`config.mk`:
```
export PLATFORM = ihp-sg13g2
export DESIGN_NAME = pipe_stage_skid
export DESIGN_NICKNAME = d
export VERILOG_FILES = /design/src/rtl/pipe_stage_skid.sv
export SDC_FILE = /design/constraint.sdc
export NUM_CORES = 1
export LEC_CHECK = 0
export ABC_CLOCK_PERIOD_IN_PS = 2400
export CORE_MARGIN = 25
export CORE_UTILIZATION = 50
export CTS_CLUSTER_SIZE = 4
export DETAILED_ROUTE_END_ITERATION = 10
export DONT_BUFFER_PORTS = 1
export GPL_TIMING_DRIVEN = 0
export PLACE_DENSITY = 0.79
export SYNTH_ARGS = -nofsm -noshare
export SYNTH_HDL_FRONTEND = slang
export SYNTH_SLANG_ARGS = --single-unit
export TNS_END_PERCENT = 5
```
`constraint.sdc`:
```
create_clock -name clk -period 2.4 [get_ports clk]
set_input_delay 0.24 -clock clk [delete_from_list [all_inputs] [get_ports clk]]
set_output_delay 0.24 -clock clk [all_outputs]
set_load 0.01 [all_outputs]
```
`src/rtl/pipe_stage_skid.sv`:
```
// pipe_stage_skid: generic elastic pipeline register with a 2-entry skid buffer.
//
// Carries a payload bus and a control bus between pipeline stages using a
// valid/ready handshake. in_ready is registered, so there is no combinational
// path from out_ready to in_ready. A synchronous flush turns all held beats into
// bubbles whose control bits are zero.
//
// Optional feature (macro PIPE_STAGE_STALL_CNT_EN): adds the stall_cnt output, a
// saturating count of edges where out_valid=1 and out_ready=0. Only rst clears it.
//
// Ports:
//   clk, rst             clock (rising edge), asynchronous active-high reset
//   flush                synchronous flush, discards all held beats
//   in_valid/in_ready    upstream handshake (in_ready registered)
//   in_data/in_ctrl      upstream payload and control bits
//   out_valid/out_ready  downstream handshake
//   out_data/out_ctrl    head entry payload/control (ctrl zero when not valid)
//   occupancy            number of held beats, 0..2
//   stall_cnt            backpressure counter (PIPE_STAGE_STALL_CNT_EN only)
module pipe_stage_skid #(
  parameter int unsigned DATA_W            = 32,
  parameter int unsigned CTRL_W            = 9,
  parameter int unsigned CLR_DATA_ON_FLUSH = 0
`ifdef PIPE_STAGE_STALL_CNT_EN
  ,
  parameter int unsigned CNT_W             = 16
`endif
) (
  input  logic              clk,
  input  logic              rst,
  input  logic              flush,
  input  logic              in_valid,
  output logic              in_ready,
  input  logic [DATA_W-1:0] in_data,
  input  logic [CTRL_W-1:0] in_ctrl,
  output logic              out_valid,
  input  logic              out_ready,
  output logic [DATA_W-1:0] out_data,
  output logic [CTRL_W-1:0] out_ctrl,
  output logic [1:0]        occupancy
`ifdef PIPE_STAGE_STALL_CNT_EN
  ,
  output logic [CNT_W-1:0]  stall_cnt
`endif
);

  logic              h_valid_q, h_valid_d;
  logic              s_valid_q, s_valid_d;
  logic [DATA_W-1:0] h_data_q, h_data_d;
  logic [DATA_W-1:0] s_data_q, s_data_d;
  logic [CTRL_W-1:0] h_ctrl_q, h_ctrl_d;
  logic [CTRL_W-1:0] s_ctrl_q, s_ctrl_d;
  logic              in_ready_q, in_ready_d;

  logic accept;
  logic drain;

  assign accept = in_valid & in_ready_q;
  assign drain  = h_valid_q & out_ready;

  always_comb begin
    h_valid_d = h_valid_q;
    s_valid_d = s_valid_q;
    h_data_d  = h_data_q;
    s_data_d  = s_data_q;
    h_ctrl_d  = h_ctrl_q;
    s_ctrl_d  = s_ctrl_q;

    if (flush) begin
      h_valid_d = 1'b0;
      s_valid_d = 1'b0;
      h_ctrl_d  = '0;
      s_ctrl_d  = '0;
      if (CLR_DATA_ON_FLUSH != 0) begin
        h_data_d = '0;
        s_data_d = '0;
      end
    end else if (!h_valid_q) begin
      // Empty: S cannot be valid without H.
      if (accept) begin
        h_valid_d = 1'b1;
        h_data_d  = in_data;
        h_ctrl_d  = in_ctrl;
      end
    end else if (!s_valid_q) begin
      if (accept && drain) begin
        h_data_d = in_data;
        h_ctrl_d = in_ctrl;
      end else if (accept) begin
        s_valid_d = 1'b1;
        s_data_d  = in_data;
        s_ctrl_d  = in_ctrl;
      end else if (drain) begin
        h_valid_d = 1'b0;
      end
    end else if (drain) begin
      // Full: in_ready is low so only the S-to-H move can happen.
      h_data_d  = s_data_q;
      h_ctrl_d  = s_ctrl_q;
      s_valid_d = 1'b0;
    end

    in_ready_d = ~s_valid_d;
  end

  always_ff @(posedge clk or posedge rst) begin
    if (rst) begin
      h_valid_q  <= 1'b0;
      s_valid_q  <= 1'b0;
      h_data_q   <= '0;
      s_data_q   <= '0;
      h_ctrl_q   <= '0;
      s_ctrl_q   <= '0;
      in_ready_q <= 1'b0;
    end else begin
      h_valid_q  <= h_valid_d;
      s_valid_q  <= s_valid_d;
      h_data_q   <= h_data_d;
      s_data_q   <= s_data_d;
      h_ctrl_q   <= h_ctrl_d;
      s_ctrl_q   <= s_ctrl_d;
      in_ready_q <= in_ready_d;
    end
  end

  assign in_ready  = in_ready_q;
  assign out_valid = h_valid_q;
  assign out_data  = h_data_q;
  assign out_ctrl  = h_ctrl_q & {CTRL_W{h_valid_q}};
  assign occupancy = {1'b0, h_valid_q} + {1'b0, s_valid_q};

`ifdef PIPE_STAGE_STALL_CNT_EN
  logic [CNT_W-1:0] stall_cnt_q, stall_cnt_d;

  always_comb begin
    stall_cnt_d = stall_cnt_q;
    if (h_valid_q && !out_ready && (stall_cnt_q != {CNT_W{1'b1}})) begin
      stall_cnt_d = stall_cnt_q + 1'b1;
    end
  end

  always_ff @(posedge clk or posedge rst) begin
    if (rst) begin
      stall_cnt_q <= '0;
    end else begin
      stall_cnt_q <= stall_cnt_d;
    end
  end

  assign stall_cnt = stall_cnt_q;
`endif

endmodule

```
==> flow_summary_export.csv, run 1 <==
group,metric,value,unit
setup_path,timing.critical_path.arrival,1.42,ns
synthesis,yosys.area_share.xor_xnor,0.002018,
sta,rsz0062_at_grt,"false",
synthesis,synth_seq_area_share,0.5790,
detailed_routing,drt_wl_total,14370,µm
clock_network,htree_levels,4,
setup_path,endpoint,"out_ctrl[2]",
sta,period_share,0.6910,
synthesis,synth_comb_area_leader,"multiplexers",
setup_path,critical_path_class,"flip-flop to output port",
floorplan,die_y,169.9,µm
final_layout,n_antenna_cell,0,
floorplan,dieArea,28880,µm²
run,drv_cap,0,
placement,io_buffers,0,
hold_path,hp-class,"input pin to flip-flop",
setup_path,cp-end-kind,"output port",
placement,postPlaceCellArea,7461,µm²
detailed_routing,via_per_inst,6.891,
synthesis,synth.distinct_cells,23,
detailed_routing,wl_metal3,6153,µm
detailed_routing,metal2_length,7904,µm
synthesis,syn_inst,305,
setup_path,startpoint_type,"flip-flop",
clock_network,root_buffer,"buf_4",
detailed_routing,first_pass_iters,4,
clock_network,cts_tree,"built",
clock_network,clk_pin_slew_worst_paths,0.04,ns
pwr,vdd_drop_max,2.648,mV
placement,gp_congestion,0.5161,
sta,slew_headroom,0.8740,
clock_network,clock_latency,0.34,ns
floorplan,rows,31,
setup_path,r2r-start,"in_ready",
sta,setup_viol,0,
setup_path,worst-path-max-fanout,8,
floorplan,dieWidth,169.9,µm
floorplan,initial_core_util,0.5156,
setup_path,reg2reg_depth,8,
detailed_routing,drc,0,
synthesis,yosysWarnings,1,
floorplan,n_tap_cell,0,
final_layout,nNetsFinal,423,
global_route,antenna_found_initial,0,
detailed_routing,dr.first_iter.drc_count,132,
final_layout,syn2layout_area_growth,13.65,%
floorplan,io_pins,91,
detailed_routing,vias,2660,
final_layout,fin_util,0.5860,
synthesis,syn_area,7192,µm²
detailed_routing,wl_per_cell,37.23,µm
pwr,power_density,437.9,nW/µm²
sta,finClkSkew,0.009474,ns
setup_path,rrSetupSlack,0.91,ns
global_route,grt-ovfl-total,0,
synthesis,synth_mux_area_frac,0.2422,
detailed_routing,route.metal4.wl,304,µm
sta,fmax,603.0,MHz
pwr,p_leak,422.3,nW
sta,setup_ws,0.7417,ns
final_layout,stdcell_area,8174,µm²
synthesis,ys_seq_elements,85,
floorplan,core,13950,µm²
global_route,grt_pass1_wl,20760,µm
synthesis,synthSimpleGateAreaFrac,0.08199,
clock_network,postCtsSetupRepairBufs,0,
global_route,grt_pass1_vias,2755,
placement,post-place-ws,0.9030,ns
global_route,grt_max_degree,17,
setup_path,rr_endpoint,"s_data_q[8]",
sta,fin_crit,1.658,ns
setup_path,cp-startpoint,"out_valid",
sta,finalHoldViolCount,0,
setup_path,required,2.16,ns
synthesis,synth-compound-area-share,0.05070,
sta,drv_fanout,1,
status,outcome,"finished with violations",
sta,drv_slew,0,
clock_network,cts_buffer_depth,2,
clock_network,cts_sinks,85,
status,violations,"max-fanout violations",
sta,tightest_slew,0.3160,ns
synthesis,syn_avg_cell_area,23.58,µm²
global_route,grt_use_total,0.06592,
final_layout,layout-drive-gt1-share,0.09585,
synthesis,synth_fp_nets,351,
clock_network,cts_inserted_buffers,17,
placement,hpwlAfterDp,10860,µm
detailed_routing,postRouteAntennaNets,0,
==> cell families (layout without fill, tap and decap cells) <==
group / after synthesis / in the layout
multiplexers: 96 / 96
flip-flops: 85 / 85
AND/OR/NAND/NOR: 57 / 57
AO/OA/AOI/OAI: 40 / 40
buffers and inverters: 26 / 107
XOR/XNOR: 1 / 1
==> how the worst min path moves through the flow <==
stage | from | end | depth (start not counted)
final | in_ctrl[0] | s_ctrl_q[0] | 2
after global routing | in_data[16] | s_data_q[16] | 1
after CTS | in_ctrl[1] | s_ctrl_q[1] | 2
after detailed placement | s_ctrl_q[5] | s_ctrl_q[5] | 2
after global placement | s_ctrl_q[8] | s_ctrl_q[8] | 2
after floorplan | s_ctrl_q[8] | s_ctrl_q[8] | 2
==> flip-flops by register name (all words and copies together), names as in the netlist <==
register,cells
s_data_q,32
out_data,32
h_ctrl_q,9
s_ctrl_q,9
in_ready,1
out_valid,1
s_valid_q,1
==> power by group <==
group          switching (mW)  internal (mW)  total (mW)
combinational           0.108          0.194       0.302
clock                   0.380          0.516       0.896
sequential              0.130           2.25        2.38
total                   0.618           2.96        3.58
==> synth_stat cells, drive strengths merged <==
| cell type | n | share of area |
|---|---|---|
| and2 | 11 | 0.014 |
| buf | 22 | 0.041 |
| nand2b | 9 | 0.011 |
| or3 | 1 | 0.0018 |
| nor2 | 1 | 0.0015 |
| nor2b | 11 | 0.014 |
| a22oi | 1 | 0.0015 |
| a21oi | 10 | 0.013 |
| nand3 | 1 | 0.0013 |
| mux2 | 96 | 0.24 |
| nand2 | 3 | 0.0035 |
| nor4 | 1 | 0.0030 |
| nand4 | 9 | 0.014 |
| nor3 | 1 | 0.0023 |
| o21ai | 29 | 0.037 |
| inv | 4 | 0.0030 |
| and3 | 9 | 0.016 |
| xor2 | 1 | 0.0020 |
| dfrbpq | 85 | 0.58 |
==> stage by stage <==
stage	hold WS (ns)	setup TNS [ns]	total power, mW	std cells
after floorplan	0.2764	0	2.593	305
after global placement	0.2863	-0.1222	2.669	305
after detailed placement	0.2914	0	2.690	342
after CTS	0.0002683	0	3.589	373
after global routing	0.0001212	0	3.708	386
final	0.01313	0	3.580	386
==> timing repair <==
item	CTS	global route
gates resized for setup	0	0
hold buffers	3	13
endpoints found under the hold margin	3	13
==> final cells by class <==
class / count / area (µm²)
fill: 688 / 5775
sequential: 85 / 4164
multi-input combinational: 194 / 2711
timing repair buffer: 53 / 529.8
clock buffer: 17 / 391.9
buffer: 22 / 295.7
clock inverter: 11 / 59.88
inverter: 4 / 21.77
==> per-layer routing <==
layer | up-vias | part of all wire | track usage
Metal3 | 65 | 0.43 | 0.09942
Metal5 | - | 0.00056 | 0
Metal2 | 1280 | 0.55 | 0.1726
Metal4 | 3 | 0.021 | 0
Metal1 | 1312 | - | -
==> placed cells by master (no fill, tap or decap), drive strengths merged <==
master	netlist	final
mux2	96	96
dfrbpq	85	85
buf	22	76
o21ai	29	29
dlygate4sd3	0	16
inv	4	15
nor2b	11	11
and2	11	11
a21oi	10	10
nand2b	9	9
nand4	9	9
and3	9	9
nand2	3	3
nor2	1	1
nand3	1	1
a22oi	1	1
nor3	1	1
nor4	1	1
or3	1	1
xor2	1	1
==> worst max-delay path, stage by stage (launching register included) <==
cell,delay (ns)
dfrbpq_1,0.29
buf_1,0.14
buf_1,0.17
buf_1,0.15
buf_1,0.17
and2_1,0.16
(Power assumes the default switching activity.)
==> run 2, diff against run 1 <==
Settings changed: ABC_CLOCK_PERIOD_IN_PS 2400 to 1400, PLACE_DENSITY 0.79 to 0.82.
Clock period 2.4 ns to 1.4 ns, I/O delays scaled along.
==> flow_summary_export.csv, run 2 (same netlist as run 1, synthesis figures left out) <==
group,metric,value,unit
status,outcome,"finished with violations",
status,violations,"max-fanout violations",
setup_path,cpMostUsedCell,"buf_2",
setup_path,critical_path_class,"flip-flop to output port",
sta,drv_fanout,1,
final_layout,final_common_cell,"mux2_1",
hold_path,min_to,"out_data[27]",
setup_path,startpoint_type,"flip-flop",
placement,hpwlAfterDp,10680,µm
floorplan,initial_core_util,0.5156,
global_route,antenna_found_initial,0,
pwr,vdd_drop_max,12.05,mV
pwr,power_density,708.7,nW/µm²
final_layout,layout-drive-gt1-share,0.1289,
sta,fin_crit,1.325,ns
clock_network,cts_sinks,85,
final_layout,final_cells,419,
floorplan,core,13950,µm²
setup_path,rrSetupSlack,0.08,ns
placement,io_buffers,0,
sta,drv_slew,0,
global_route,grt_pass1_wl,22050,µm
sta,finalHoldViolCount,0,
final_layout,nNetsFinal,456,
sta,setup_viol,0,
pwr,p_leak,406.0,nW
sta,tightest_slew,0.3352,ns
setup_path,r2r-start,"out_valid",
final_layout,syn2layout_area_growth,22.10,%
floorplan,dieWidth,169.9,µm
sta,holdWs,0.02163,ns
clock_network,postCtsSetupRepairBufs,0,
hold_path,min-delay-start,"in_data[27]",
setup_path,rr_endpoint,"out_data[2]",
sta,fmax,754.6,MHz
sta,finClkSkew,0.005646,ns
setup_path,reg2reg_depth,5,
detailed_routing,postRouteAntennaNets,0,
clock_network,clk_pin_slew_worst_paths,0.04,ns
detailed_routing,drt_wl_total,14870,µm
sta,slew_headroom,0.8663,
setup_path,required,1.26,ns
detailed_routing,drc,0,
clock_network,clock_latency,0.34,ns
global_route,grt-ovfl-total,0,
final_layout,n_antenna_cell,0,
sta,period_share,0.9466,
clock_network,cts_tree,"built",
clock_network,cts_buffer_depth,2,
run,drv_cap,0,
global_route,grt_max_degree,17,
setup_path,worst-path-max-fanout,8,
final_layout,final_cell_mix,"96 x mux2_1, 83 x dfrbpq_1, 51 x dlygate4sd3_1",
floorplan,n_tap_cell,0,
setup_path,cpPeakStageDelay,0.26,ns
clock_network,htree_levels,4,
placement,gp_congestion,0.5019,
sta,rsz0062_at_grt,"false",
hold_path,hp-class,"input pin to flip-flop",
floorplan,rows,31,
placement,numPlacedInstances,340,
pwr,finalPower,6.223,mW
detailed_routing,dr.first_iter.drc_count,174,
setup_path,path_buf_inv,4,
hold_path,whs_path_depth,2,
global_route,grt_pass1_vias,2939,
clock_network,cts_inserted_buffers,17,
floorplan,die_y,169.9,µm
floorplan,io_pins,91,
detailed_routing,wl_per_cell,35.49,µm
setup_path,path_cells,"buf_2 -> buf_4 -> buf_2 -> buf_8 -> xor2_1",
global_route,grt_use_total,0.07034,
detailed_routing,first_pass_iters,4,
setup_path,critPathTopFamily,"buffers and inverters",
detailed_routing,vias,2791,
final_layout,nFillCells,616,
setup_path,cp-end-kind,"output port",
floorplan,dieArea,28880,µm²
detailed_routing,via_per_inst,6.661,
setup_path,timing.critical_path.arrival,1.19,ns
clock_network,root_buffer,"buf_4",
setup_path,slowest_stage,"dfrbpq_2",
run 2: area by class of cell:
cell class,count,area [µm²],area share
sequential,85,4168,0.4746
multi-input combinational,194,2711,0.3087
timing repair buffer,86,1129,0.1285
clock buffer,17,391.9,0.04463
buffer,22,299.4,0.03409
clock inverter,11,59.88,0.006818
inverter,4,23.59,0.002686
run 2: metal layers:
layer   vias up  routed length, µm  global-route usage
Metal1     1377                  -                   -
Metal2     1360               8202              0.1821
Metal3       52               6435              0.1077
Metal4        2                227                   0
Metal5        -                  7                   0
run 2: worst max path at each step:
stage,cells past startpoint,endpoint,slack [ns],from
6_report,5,occupancy[0],0.07,out_valid
4_1_cts,5,occupancy[0],-0.01,out_valid
3_5_place_dp,8,s_data_q[10],-0.1,in_ready
5_1_grt,6,out_data[2],0.008,s_valid_q
3_3_place_gp,1,h_ctrl_q[3],0.04,rst
2_1_floorplan,1,h_ctrl_q[0],0.31,rst
run 2: repair_timing:
| action | CTS | global route |
|---|---|---|
| gates resized for setup | 11 | 8 |
| setup endpoints to repair | 55 | 31 |
| hold buffers | 46 | 5 |
| pin swaps | 1 | 0 |
| cloned | 0 | 0 |
| endpoints found under the hold margin | 57 | 5 |
run 2: power breakdown:
part	switching [mW]	internal, mW	total (mW)
Clock	0.656	0.885	1.54
Combinational	0.203	0.391	0.593
Sequential	0.228	3.86	4.09
run 2: worst reg2reg max path: stages, from the launching register on:
cell,delay [ns]
dfrbpq_2,0.26
a22oi_1,0.12
nor3_2,0.30
buf_8,0.16
buf_2,0.16
mux2_1,0.20
run 2: metrics by stage:
stage	util	worst slack, ns	area, µm²	setup TNS (ns)
after floorplan	-	0.3113	7194	0
after global placement	0.5157	0.04388	7194	0
after detailed placement	0.5339	-0.09877	7448	-3.162
after CTS	0.6219	-0.01489	8675	-0.01489
after global routing	0.6296	0.008022	8782	0
final	0.6296	0.07474	8782	0
